$ cat src/rtl/serial_subtractor_if.sv
// serial_subtractor_if: start/ready/done handshake and operand/result bus for serial_subtractor
interface serial_subtractor_if #(parameter int WIDTH = 8);
    logic             start;
    logic [WIDTH-1:0] a;
    logic [WIDTH-1:0] b;
    logic             bin;
    logic             ready;
    logic             busy;
    logic             done;
    logic [WIDTH-1:0] diff;
    logic             bout;
    logic             ovf;
    modport master (output start, a, b, bin, input ready, busy, done, diff, bout, ovf);
    modport slave  (input start, a, b, bin, output ready, busy, done, diff, bout, ovf);
endinterface

$ cat src/rtl/serial_subtractor.sv
// serial_subtractor: bit-serial a - b - bin through one full-subtractor cell; SERIAL_SUBTRACTOR_OVF_EN enables signed overflow
module serial_subtractor #(parameter int WIDTH = 8) (
    input logic clk,
    input logic rst_n,
    serial_subtractor_if.slave bus
);
    localparam int CW = $clog2(WIDTH + 1);
    typedef enum logic [1:0] {IDLE, RUN, DONE} state_t;
    state_t           state, state_nxt;
    logic [WIDTH-1:0] a_sh, b_sh, work, work_nxt, diff_q;
    logic [CW-1:0]    cnt;
    logic             br, br_nxt, d, last, bout_q;
    // full-subtractor cell on the operand LSBs, plus the shifted-in result word
    always_comb begin
        d        = a_sh[0] ^ b_sh[0] ^ br;
        br_nxt   = (~a_sh[0] & b_sh[0]) | (~(a_sh[0] ^ b_sh[0]) & br);
        work_nxt = (work >> 1) | (WIDTH'(d) << (WIDTH - 1));
        last     = cnt == CW'(WIDTH - 1);
    end
    // next-state: start only honoured in IDLE, DONE always falls back to IDLE
    always_comb begin
        state_nxt = state;
        if (state == IDLE && bus.start) state_nxt = RUN;
        else if (state == RUN && last) state_nxt = DONE;
        else if (state == DONE) state_nxt = IDLE;
    end
    // datapath: load on accepted start, shift one bit per RUN cycle, capture result on last bit
    always_ff @(posedge clk or negedge rst_n) begin
        if (!rst_n) begin
            state  <= IDLE;
            a_sh   <= '0;
            b_sh   <= '0;
            work   <= '0;
            br     <= 1'b0;
            cnt    <= '0;
            diff_q <= '0;
            bout_q <= 1'b0;
        end else begin
            state <= state_nxt;
            if (state == IDLE && bus.start) begin
                a_sh <= bus.a;
                b_sh <= bus.b;
                br   <= bus.bin;
                cnt  <= '0;
            end else if (state == RUN) begin
                a_sh <= a_sh >> 1;
                b_sh <= b_sh >> 1;
                br   <= br_nxt;
                work <= work_nxt;
                cnt  <= cnt + CW'(1);
                if (last) begin
                    diff_q <= work_nxt;
                    bout_q <= br_nxt;
                end
            end
        end
    end
`ifdef SERIAL_SUBTRACTOR_OVF_EN
    logic a_msb, b_msb, ovf_q;
    // overflow needs the operand signs as loaded and the final result bit
    always_ff @(posedge clk or negedge rst_n) begin
        if (!rst_n) begin
            a_msb <= 1'b0;
            b_msb <= 1'b0;
            ovf_q <= 1'b0;
        end else if (state == IDLE && bus.start) begin
            a_msb <= bus.a[WIDTH-1];
            b_msb <= bus.b[WIDTH-1];
        end else if (state == RUN && last) begin
            ovf_q <= (a_msb ^ b_msb) & (d ^ a_msb);
        end
    end
    assign bus.ovf = ovf_q;
`else
    assign bus.ovf = 1'b0;
`endif
    assign bus.ready = state == IDLE;
    assign bus.busy  = state == RUN;
    assign bus.done  = state == DONE;
    assign bus.diff  = diff_q;
    assign bus.bout  = bout_q;
endmodule

$ cat src/flat_wrapper.sv
// flat-port wrapper written by rule: the top's interface ports become plain ports
module serial_subtractor_flat 
#(parameter int WIDTH = 8)
  (clk, rst_n, bus_start, bus_a, bus_b, bus_bin, bus_ready, bus_busy, bus_done, bus_diff, bus_bout, bus_ovf);
  serial_subtractor_if #(.WIDTH(WIDTH)) bus_i ();
  input logic clk;
  input logic rst_n;
  input wire logic [$bits(bus_i.start)-1:0] bus_start;
  input wire logic [$bits(bus_i.a)-1:0] bus_a;
  input wire logic [$bits(bus_i.b)-1:0] bus_b;
  input wire logic [$bits(bus_i.bin)-1:0] bus_bin;
  output wire logic [$bits(bus_i.ready)-1:0] bus_ready;
  output wire logic [$bits(bus_i.busy)-1:0] bus_busy;
  output wire logic [$bits(bus_i.done)-1:0] bus_done;
  output wire logic [$bits(bus_i.diff)-1:0] bus_diff;
  output wire logic [$bits(bus_i.bout)-1:0] bus_bout;
  output wire logic [$bits(bus_i.ovf)-1:0] bus_ovf;
  assign bus_i.start = bus_start;
  assign bus_i.a = bus_a;
  assign bus_i.b = bus_b;
  assign bus_i.bin = bus_bin;
  assign bus_ready = bus_i.ready;
  assign bus_busy = bus_i.busy;
  assign bus_done = bus_i.done;
  assign bus_diff = bus_i.diff;
  assign bus_bout = bus_i.bout;
  assign bus_ovf = bus_i.ovf;
  serial_subtractor #(.WIDTH(WIDTH)) u_core (.clk(clk), .rst_n(rst_n), .bus(bus_i));
endmodule
$ cat config.mk
export PLATFORM = asap7
export DESIGN_NAME = serial_subtractor_flat
export DESIGN_NICKNAME = d
export VERILOG_FILES = /design/src/rtl/serial_subtractor_if.sv /design/src/rtl/serial_subtractor.sv /design/src/flat_wrapper.sv
export SDC_FILE = /design/constraint.sdc
export NUM_CORES = 1
export LEC_CHECK = 0
export BUFFER_PORTS_ARGS = -buffer_cell BUFx2_ASAP7_75t_R
export CAP_MARGIN = 20
export CORE_MARGIN = 1
export CORE_UTILIZATION = 40
export CORNER = TC
export CTS_CLUSTER_SIZE = 16
export DETAILED_ROUTE_END_ITERATION = 10
export PLACE_DENSITY = 0.71
export SKIP_LAST_GASP = 1
export SYNTH_ARGS = -nofsm -noshare
export SYNTH_HDL_FRONTEND = slang
export SYNTH_SLANG_ARGS = --single-unit
$ cat constraint.sdc
# times in ps, capacitances in fF
create_clock -name clk -period 250 [get_ports clk]
set_input_delay 25 -clock clk [delete_from_list [all_inputs] [get_ports clk]]
set_output_delay 25 -clock clk [all_outputs]
set_load 1 [all_outputs]
Yosys cells after proc, flatten, opt, wreduce, memory -nomap -nowiden
Index checks and enable logic that the tools add are counted.
{ "word_totals": {"register_bits": 40, "rom_bits": 0, "latch_bits": 0, "ramBits": 0, "output_inout_bits": 13, "n_memories": 0, "elab_cells": 39, "input_bits": 20} }
{ "op_classes": {"mul": 0, "reduce_logical": 7, "eq_ne": 3, "div": 0, "n_shift": 0, "order_cmp": 0, "bitwise_logic": 9, "addsub": 1, "n_mux": 11} }
{ "ops": {"columns": ["operator", "n"], "rows": [
  ["two-way mux 8 bit", 4],
  ["two-way mux 4 bit", 2],
  ["bitwise OR 7 x 8 -> 8 bit", 1],
  ["two-way mux 2 bit", 3],
  ["adder 4 x 1 -> 4 bit (second input constant)", 1],
  ["equality test 4 x 3 -> 1 bit (second input constant)", 1],
  ["inverter 1 bit", 3],
  ["AND reduction 3 bit", 1],
  ["nonzero test 3 bit", 1],
  ["bitwise AND 1 bit", 2],
  ["equality test 2 x 1 -> 1 bit (second input constant)", 1],
  ["equality test 2 bit (second input constant)", 1],
  ["logical AND 1 bit", 2],
  ["zero test 2 bit", 1],
  ["two-way mux 1 bit", 2],
  ["AND reduction 2 bit", 1],
  ["nonzero test 2 bit", 1],
  ["bitwise XOR 1 bit", 2],
  ["bitwise OR 1 bit", 1]
]} }

Logic depth before layout (Yosys ltp)
Gate-level depths: netlist (run 1).
{ "depth": {"ltp_word": 6, "depth_mapped": 6, "ltp_nobuf": 5} }

Least setup slack after synthesis (run 1)
OpenSTA, ideal clock, no wires.
{ "synth_timing": {"kind": "reg2reg", "from": "register u_core.cnt[2]", "to": "register u_core.diff_q[0] (netlist: u_core.bus.diff[0])", "t_arrival_ps": 212.4, "synth_period_minus_slack_ps": 239.4, "path_stages_with_launch": 6, "t_required_ps": 223.0, "setup_time_ps": 27.0, "path_slack_ps": 10.6, "n_path_buf": 1, "path_cell_list": "DFFASRHQNx1 > OR3x2 > OR4x1 > BUFx6f > AND2x4 > AOI21x1"} }
{ "synth_via": {"elab_chain_len": 2} }
{ "synth_rtl": {"columns": ["item", "line_no", "rtl"], "rows": [
  ["start, declared", "serial_subtractor.sv:11", "logic [CW-1:0] cnt;"],
  ["start signal, assigned", "serial_subtractor.sv:50", "cnt <= cnt + CW'(1);"],
  ["equality test 4 x 3 -> 1 bit", "serial_subtractor.sv:18", "last = cnt == CW'(WIDTH - 1);"],
  ["AND reduction 3 bit (no source line)", null, null],
  ["end signal, assigned", "serial_subtractor.sv:52", "diff_q <= work_nxt;"],
  ["end, declared", "serial_subtractor.sv:10", "logic [WIDTH-1:0] a_sh, b_sh, work, work_nxt, diff_q;"]
]} }
Every way passes these cells.
A chain may end at the register's enable or synchronous reset.

Worst setup path after layout (run 1)
{ "layout_timing": {"from": "register u_core.cnt[1]", "to": "register u_core.diff_q[5] (netlist: u_core.bus.diff[5])"} }
The elaborated chain is that of the path after synthesis.

==> results of run 1 <==
## cells in the final DEF (no fill, tap or decap), types with 3 or more instances in the layout
| cell type | count |
|---|---|
| AOI21x1 | 13 |
| TIEHIx1 | 39 |
| AO21x1 | 8 |
| AO222x2 | 15 |
| INVx1 | 31 |
| AND2x4 | 7 |
| DFFASRHQNx1 | 39 |
| AND2x2 | 4 |
| OA21x2 | 3 |
| BUFx2 | 56 |
| BUFx3 | 15 |
| AND3x1 | 10 |
## critical path: stages, from the launching register on
cell,delay (ps)
DFFASRHQNx1,69
OR3x2,48
OR4x1,44
BUFx3,27
AND2x4,21
AOI21x1,11
## cells in the mapped netlist
cell | count | area (um^2)
NOR3x1 | 2 | 0.321
BUFx2 | 4 | 0.292
NOR3x2 | 1 | 0.292
NAND2x2 | 1 | 0.146
AO21x1 | 8 | 0.700
BUFx3 | 1 | 0.0875
OR4x1 | 1 | 0.102
TIEHIx1 | 1 | 0.0437
NAND2x1 | 1 | 0.0875
AND2x2 | 4 | 0.350
FAx1 | 1 | 0.204
AO222x2 | 15 | 2.62
OR3x1 | 1 | 0.0875
BUFx4f | 1 | 0.117
OAI21x1 | 2 | 0.233
OR2x2 | 2 | 0.175
OR3x2 | 1 | 0.102
INVx1 | 31 | 1.36
INVx4 | 2 | 0.175
AOI21x1 | 13 | 1.52
BUFx6f | 2 | 0.292
AND3x1 | 10 | 0.875
OA21x2 | 3 | 0.306
TIELOx1 | 1 | 0.0437
DFFASRHQNx1 | 39 | 14.8
AND2x4 | 7 | 1.02
NOR2x1 | 2 | 0.175
## stage by stage
step | cells | cell area, um^2 | power [mW]
final | 320 | 35.0 | 0.862
after global routing | 320 | 35.0 | 0.895
after CTS | 315 | 34.6 | 0.857
after detailed placement | 286 | 32.2 | 0.741
after global placement | 286 | 32.2 | 0.735
after floorplan | 195 | 28.2 | 0.664
## repair_timing
item                                    4_1_cts  5_1_grt
endpoints found under the hold margin        18        1
resized for setup                             3        0
hold buffers                                 18        1
cloned                                        0        1
setup buffers                                 3        3
endpoints found under the setup margin        1        1
pin swaps                                     1        0
## kinds of logic (layout without fill, tap and decap cells)
kind of cell | Yosys count | count (layout) | share of synthesized area [%]
other | 2 | 40 | 0.330
buffers and inverters | 41 | 108 | 8.75
AO/OA/AOI/OAI | 41 | 41 | 20.3
flip-flops | 39 | 39 | 55.8
AND/OR/NAND/NOR | 33 | 33 | 14.1
adder cells (fa/ha/maj) | 1 | 1 | 0.770
## cell type report
cell class	count	area share [%]
Timing Repair inverter	1	0.167
Inverter	33	4.42
Timing Repair Buffer	66	14.6
Clock inverter	1	0.250
Clock buffer	7	1.83
Tie cell	40	5.00
Sequential cell	39	42.3
Multi-Input combinational cell	75	26.6
Tap cell	58	4.84
## state kept, by name (all words and copies together), names as in the netlist
register	flops
u_core.a_sh	8
u_core.b_sh	8
u_core.br	1
u_core.bus.bout	1
u_core.bus.diff	8
u_core.cnt	4
u_core.state	2
u_core.work	7
## final timing paths
check,start,slack (ps),to
worst max-delay path,u_core.cnt[1],9,u_core.bus.diff[5]
worst min register to register,u_core.work[4],58,u_core.bus.diff[3]
max in group asynchronous,rst_n,200,u_core.bus.bout
worst max register to register,u_core.cnt[1],9,u_core.bus.diff[5]
worst min-delay path,bus_a[7],4,u_core.a_sh[7]
min in group asynchronous,rst_n,13,u_core.work[4]
## layer usage
metal | up-vias | track usage [%] | part of all wire, % | routed length [um]
M6 | 0 | 0 | 0 | 0
M1 | 695 | - | - | -
M3 | 118 | 11.2 | 47 | 226
M2 | 987 | 14.7 | 38 | 180
M4 | 25 | 1.74 | 9.4 | 45
M7 | - | 0 | 0 | 0
M5 | 0 | 2.49 | 5.4 | 26
## power groups by stage
stage / logic, mW / registers [mW] / clock network [mW]
floorplan: 0.317 / 0.347 / 0
global placement: 0.385 / 0.350 / 0
detailed placement: 0.390 / 0.351 / 0
CTS: 0.409 / 0.343 / 0.105
global route: 0.437 / 0.348 / 0.111
finish: 0.415 / 0.342 / 0.104
==> impl_metrics.ini, run 1 <==
[cells_and_area]
syn2layout_area_growth_pct = 32.0
utilization_pct = 55.1
fin_nets = 282
drive_gt1_share_pct = 42.4
seq_area_um2 = 14.8
antenna_cells = 0
fillers = 332
multi_input_area_um2 = 9.32

[cts]
cts.path.max_buffers = 2
numCtsBuffers = 5
clk_pin_slew_ps = 37
clock_latency_ps = 54
htreeDepth = 2
clk_root_buffer_cell = BUFx2
cts_tree = built
cts.sinks = 39

[synthesis]
yosysUniqueCellTypes = 27
synth_cells = 157
ys_seq_area_share_pct = 55.8
syn_area_per_cell_um2 = 0.169
yosysWarnings = 1
synth_area_um2 = 26.5
ys_seq_elements = 39

[detailed_routing]
drt_iter0_drc = 59
ant_nets = 0
dr.pass1.iters = 4
drc_errors = 0
wirelength_um = 478
viasPerCell = 5.70
vias = 1825
drt-wirelength-per-cell_um = 1.49

[global_routing]
grt_start_max_net_pins = 40
grt_pass1_wl_um = 796
grt_usage_pct = 6.13
grt_overflow_total = 0
first_global_vias = 1750

[placed_design]
dp_hpwl_um = 330
routabilityCongestion = 0.531
preCtsSetupSlack_ps = 10.8
portBuffers = 31

[power]
sw_frac_of_total_pct = 36.0
comb_power_share_pct = 48.2
power.density_nw_per_um2 = 24600
p_seq_share_pct = 39.7
power_frac_clock_pct = 12.1
power_leakage_nw = 22.6
internal_power_mw = 0.551
ir_drop_v = 0.00543
switching_power_mw = 0.310

[floorplanning]
initial_core_util_pct = 41.8
pin_count = 33
die_width_um = 10.1
dieArea_um2 = 103
rows = 29
core-area_um2 = 63.4
die_h_um = 10.1

[status]
status = finished, final reports clean

[job]
maxCapViolCount = 0

[sta]
hold_viol_final = 0
slew_headroom_pct = 45.9
fin_tns_setup_ps = 0
setup_ws_ps = 8.59
hold_ws_ps = 3.52
rsz0062_at_grt = no
post-route-min-period_ps = 241
finalCritPeriodShare_pct = 96.6
drv_slew = 0
worst_pin_slew_ps = 173
skew_ps = 5.31
max_freq_ghz = 4.14
final-setup-viol-count = 0

[critical_path]
ff2ff_path_depth = 5
critical_path_class = register to register
required_ps = 284
cp-end-kind = register
worstPathMaxFanout = 6
start_kind = register
arrival_ps = 276

[hold_path]
hold_path_depth = 3
min_path_type = primary input to register
Note: power is estimated with default switching activity, not from simulation.
==> run 2, diff against run 1 <==
--- a/config.mk
+++ b/config.mk
@@ -5,14 +5,15 @@
 export SDC_FILE = /design/constraint.sdc
 export NUM_CORES = 1
 export LEC_CHECK = 0
+export ABC_AREA = 1
 export BUFFER_PORTS_ARGS = -buffer_cell BUFx2_ASAP7_75t_R
 export CAP_MARGIN = 20
 export CORE_MARGIN = 1
-export CORE_UTILIZATION = 40
+export CORE_UTILIZATION = 41
 export CORNER = TC
 export CTS_CLUSTER_SIZE = 16
 export DETAILED_ROUTE_END_ITERATION = 10
-export PLACE_DENSITY = 0.71
+export PLACE_DENSITY = 0.72
 export SKIP_LAST_GASP = 1
 export SYNTH_ARGS = -nofsm -noshare
 export SYNTH_HDL_FRONTEND = slang
==> run 2 against run 1 <==
Critical path depth rose by 2. Global-route usage barely moved. Setup slack got worse by 4.9 ps. First-iteration DRC count fell by 5.1%. Flip-flop and latch count did not move. Clock power rose by 9.6%. Synthesized cell count rose by 27%. Cell count rose by 14%. Die area rose by 13%. Register-to-register slack got worse by 5 ps. Non-clock buffer count did not move. Largest power group unchanged. Highest routed layer unchanged.
==> impl_metrics.ini, run 2 <==
[global_routing]
grt_start_max_net_pins = 40
grt_pass1_wl_um = 897
first_global_vias = 2033
grt_overflow_total = 0
grt_usage_pct = 6.09

[critical_path]
slowest_stage = DFFASRHQNx1
cp_num_cells = 7
crit_family = buffers and inverters
cp-startpoint = u_core.state[1]
worstPathMaxFanout = 11
critical_path_class = register to register
ff2ff_path_depth = 7
required_ps = 288
slowest_delay_ps = 75
path_cells = BUFx3 -> BUFx3 -> OAI21x1 -> BUFx10 -> INVx3 -> OR2x2 -> NAND2x2
arrival_ps = 285
path_common_cell = BUFx3
cp-end-kind = register
cp.buffers_inverters = 4
start_kind = register
r2r_start = u_core.state[1]

[sta]
rsz0062_at_grt = yes
final-setup-viol-count = 0
max_freq_ghz = 4.06
hold_viol_final = 0
post-route-min-period_ps = 246
hold_ws_ps = 4.60
skew_ps = 5.23
finalCritPeriodShare_pct = 98.5
worst_pin_slew_ps = 187
drv_slew = 0
slew_headroom_pct = 41.7

[power]
ir_drop_v = 0.00574
power_leakage_nw = 25.9
power.density_nw_per_um2 = 22500

[hold_path]
min_path_type = primary input to register
hold_path_depth = 4
hp-start = bus_a[2]

[placed_design]
routabilityCongestion = 0.515
dp_hpwl_um = 380
portBuffers = 31

[synthesis]
post-synth-top-count-cell = DFFASRHQNx1
synth-compound-area-share_pct = 15.8
yosysTopAreaCellShare_pct = 46.7
synth_area_leaders = DFFASRHQNx1 47%, OAI21x1 10%, NAND2x1 8.0%
synth_ff_type = DFFASRHQNx1
yosys.area_share.adder_pct = 0.645
yosysTopAreaCell = DFFASRHQNx1
yosysWarnings = 1
syn_area_per_cell_um2 = 0.158
postSynth.asyncResetShare_pct = 100
synth_xor_area_share_pct = 0.506
ys_seq_area_share_pct = 46.7
synth_comb_area_leader = simple AND/OR/NAND/NOR gates
synth_common_cells = 39 x DFFASRHQNx1, 30 x INVx1, 29 x NAND2x1, 28 x OAI21x1, 13 x NAND2x2
synth_area_um2 = 31.7
yosysUniqueCellTypes = 28
synth_simple_gate_area_share_pct = 27.9
ys_seq_elements = 39
synth_cells = 200

[floorplanning]
core-area_um2 = 75.6
initial_core_util_pct = 41.9
die_h_um = 10.8
pin_count = 33
die_width_um = 10.8
dieArea_um2 = 116
rows = 32

[cts]
clk_root_buffer_cell = BUFx2
cts_tree = built
cts.path.max_buffers = 2
numCtsBuffers = 5
clk_pin_slew_ps = 36
htreeDepth = 2
clock_latency_ps = 54
cts.sinks = 39

[detailed_routing]
m3_length_um = 255
drc_errors = 0
ant_nets = 0
drt_iter0_drc = 56
drt-wirelength-per-cell_um = 1.37
wl_m4_um = 52
dr.pass1.iters = 2
vias = 1975
viasPerCell = 5.40
m2Wirelength_um = 177
wirelength_um = 500

[cells_and_area]
antenna_cells = 0
fin_nets = 322
most-common-layout-cells = 58 x BUFx2, 39 x DFFASRHQNx1, 39 x TIEHIx1
syn2layout_area_growth_pct = 26.7
final_common_cell = BUFx2
drive_gt1_share_pct = 33.4
utilization_pct = 53.1

[job]
maxCapViolCount = 0

[status]
status = finished, final reports clean
-- run 2: changes by cell type after synthesis, moves of 3 or more --
cell / previous run / this run
NAND2x1: 1 / 29
AND2x2: 4 / 1
AO222x2: 15 / 0
OAI22x1: 0 / 3
NAND2x2: 1 / 13
OAI21x1: 2 / 28
AND3x1: 10 / 1
AOI21x1: 13 / 5
NOR2x1: 2 / 9
AND2x4: 7 / 0
NAND3x1: 0 / 7
NAND3x2: 0 / 7
-- run 2: power by group --
group | internal (mW) | switching, mW | leakage, nW
sequential | 0.269 | 0.0496 | 6.28
clock | 0.0521 | 0.0616 | 0.964
combinational | 0.190 | 0.279 | 18.7
-- run 2: cell type report --
class | count | area (um^2)
clock inverters | 1 | 0.0729
fillers | 413 | 35.4
flip-flops and latches | 39 | 14.8
tie cells | 40 | 1.75
repair buffers | 66 | 5.18
clock buffers | 7 | 0.744
inverters | 33 | 1.56
well taps | 64 | 1.87
multi-input cells | 116 | 14.2
-- run 2: kinds of logic after synthesis --
| logic type | after synthesis |
|---|---|
| AOI/OAI and AO/OA | 44 |
| and+or+nand+nor | 70 |
| DFF | 39 |
| xor gates and xnor gates | 1 |
| other | 2 |
| adders and majority gates | 1 |
| buffers and inverters | 43 |
-- run 2: per-layer routing --
layer / GRT usage [%] / vias to the layer above / share of wire [%]
M1: - / 771 / -
M2: 13.1 / 1108 / 35
M3: 12.2 / 81 / 51
M4: 2.82 / 15 / 10
M5: 1.81 / 0 / 3.0
M6: 0 / 0 / 0
M7: 0 / - / 0
-- run 2: tightest hold or removal path, delay by kind of cell --
family	cells	cell delay, ps
buf+inv	2	32
simple gates	2	21
-- run 2: worst paths after layout --
kind / end / slack (ps)
worst min-delay path: u_core.a_sh[2] / 5
worst min register to register: u_core.b_sh[7] / 55
min in group asynchronous: u_core.bus.diff[2] / 5
max in group asynchronous: u_core.b_sh[4] / 195
worst max-delay path: u_core.a_sh[0] / 4
worst max register to register: u_core.a_sh[0] / 4
-- run 2: metrics by stage --
step                      power (mW)  TNS [ps]  setup WS [ps]  std cells  area (um^2)
after floorplan                0.708         0           11.3        238         33.3
after global placement         0.784         0           25.2        335         37.6
after detailed placement       0.790         0           21.4        335         37.6
after CTS                      0.908     -3.23          -3.23        363         39.9
after global routing           0.942     -3.33          -2.68        366         40.1
final                          0.902         0           3.66        366         40.1
-- run 2: timing repair --
action | in CTS | in global routing
endpoints found under the setup margin | 1 | 4
endpoints found under the hold margin | 17 | 4
resized for setup | 0 | 2
hold buffers | 18 | 4
setup buffers | 3 | 0
==> run 3, diff against run 2 <==
--- a/config.mk
+++ b/config.mk
@@ -9,11 +9,11 @@
 export BUFFER_PORTS_ARGS = -buffer_cell BUFx2_ASAP7_75t_R
 export CAP_MARGIN = 20
 export CORE_MARGIN = 1
-export CORE_UTILIZATION = 41
+export CORE_UTILIZATION = 30
 export CORNER = TC
 export CTS_CLUSTER_SIZE = 16
 export DETAILED_ROUTE_END_ITERATION = 10
-export PLACE_DENSITY = 0.72
+export PLACE_DENSITY = 0.59
 export SKIP_LAST_GASP = 1
 export SYNTH_ARGS = -nofsm -noshare
 export SYNTH_HDL_FRONTEND = slang
==> run 3 against run 2 <==
The run now ends with negative hold slack unresolved. Sequential power barely moved. Largest power group unchanged. Power up 0.81%. Register-to-register slack improved by 17 ps. Via count down 1.1%. Maximum frequency grew 3.3%. Combinational power is 2% higher. Critical path depth is 2 lower. Clock power barely moved. First-iteration DRC count fell by 14%. Flip-flop and latch count stayed put. Cell count increased by 3.0%. Routed wire length up 4.0%.
==> impl_metrics.ini, run 3 (synthesized netlist as in run 2, its figures left out) <==
[detailed_routing]
wirelength_um = 520
drt_iter0_drc = 48
drc_errors = 0
wl_m4_um = 40
dr.pass1.iters = 2
m2Wirelength_um = 214
drt-wirelength-per-cell_um = 1.38
ant_nets = 0
vias = 1953
viasPerCell = 5.18
m3_length_um = 253

[floorplanning]
die_h_um = 12.3
dieArea_um2 = 151
rows = 37
core-area_um2 = 102
pin_count = 33
die_width_um = 12.3
initial_core_util_pct = 31.1

[global_routing]
grt_usage_pct = 4.62
first_global_vias = 2005
grt_start_max_net_pins = 40
grt_pass1_wl_um = 906
grt_overflow_total = 0

[critical_path]
arrival_ps = 214
worstPathMaxFanout = 5
critical_path_class = register to output port
required_ps = 225
cp-end-kind = output port
start_kind = register

[sta]
final-setup-viol-count = 0
post-route-min-period_ps = 239
hold_ws_ps = -2.14
hold_viol_final = 5
rsz0062_at_grt = no
drv_slew = 0
finalCritPeriodShare_pct = 95.4
slew_headroom_pct = 42.9
max_freq_ghz = 4.19
fin_tns_setup_ps = 0
skew_ps = 3.91
worst_pin_slew_ps = 183

[cells_and_area]
drive_gt1_share_pct = 33.7
antenna_cells = 0
seq_area_um2 = 14.8
fillers = 533
multi_input_area_um2 = 14.2
design_area_um2 = 40.6
fin_nets = 323
most-common-layout-cells = 56 x BUFx2, 39 x DFFASRHQNx1, 39 x TIEHIx1
syn2layout_area_growth_pct = 28.2
final_common_cell = BUFx2

[power]
power.density_nw_per_um2 = 22400
ir_drop_v = 0.00583
power_leakage_nw = 26.4

[placed_design]
portBuffers = 31
routabilityCongestion = 0.490
dp_hpwl_um = 377
place_area_um2 = 38.0

[cts]
clk_pin_slew_ps = 35
numCtsBuffers = 5
cts.sinks = 39
cts_tree = built
clk_root_buffer_cell = BUFx2
htreeDepth = 2
clock_latency_ps = 52
cts.path.max_buffers = 2

[status]
status = complete, but fails checks
violations = negative hold slack

[hold_path]
min_path_type = primary input to async pin

[job]
maxCapViolCount = 0
[run 3: critical path, cell delays in order (launching register included)]
cell and delay [ps]:
DFFASRHQNx1 81, INVx5 16, NAND2x2 12, INVx3 14, BUFx6f 19, BUFx2 17
[run 3: area by class of cell]
class / count / share of cell area [%]
Sequential cell: 39 / 36.4
Multi-Input combinational cell: 116 / 34.9
Timing Repair Buffer: 67 / 13.2
Tap cell: 74 / 5.32
Tie cell: 40 / 4.31
Inverter: 33 / 3.84
Clock buffer: 8 / 1.94
[run 3: final timing paths]
path,from,endpoint,slack (ps),cells after the start
worst max-delay path,u_core.state[0],bus_busy,11,5
worst min-delay path,rst_n,u_core.bus.diff[0],-2,1
worst max register to register,u_core.state[1],u_core.bus.diff[3],21,6
worst min register to register,u_core.work[1],u_core.bus.diff[0],54,1
max in group asynchronous,rst_n,u_core.cnt[1],211,1
min in group clk,bus_bin,u_core.br,3,4
[run 3: power breakdown]
| group | leakage (nW) | internal, mW | switching [mW] |
|---|---|---|---|
| registers | 6.28 | 0.269 | 0.0484 |
| clock network | 0.887 | 0.0510 | 0.0602 |
| logic | 19.3 | 0.197 | 0.283 |
[run 3: repair_timing]
action                     4_1_cts  5_1_grt
hold endpoints to repair        17        1
setup buffers                    3        1
hold buffers                    18        1
gates resized for setup          3        0
pin swaps                        0        0
setup endpoints to repair        2        1
[run 3: metal layers]
layer	vias up	share of wire, %	GRT usage [%]
M3	68	49	9.13
M7	-	0	0
M2	1096	41	10.6
M4	16	7.7	1.86
M6	0	0	0
M1	773	-	-
M5	0	2.3	1.02
[run 3: per-stage QoR]
stage	utilization (%)	hold slack (ps)	std cells	worst slack [ps]	power (mW)
final	39.8	-2.14	377	11.5	0.910
after CTS	39.7	0.798	375	2.04	0.916
after detailed placement	37.3	46.4	346	14.4	0.791
after global placement	37.3	48.2	346	17.4	0.788
after global routing	39.8	0.513	377	3.02	0.951
after floorplan	-	3.84	238	11.3	0.708
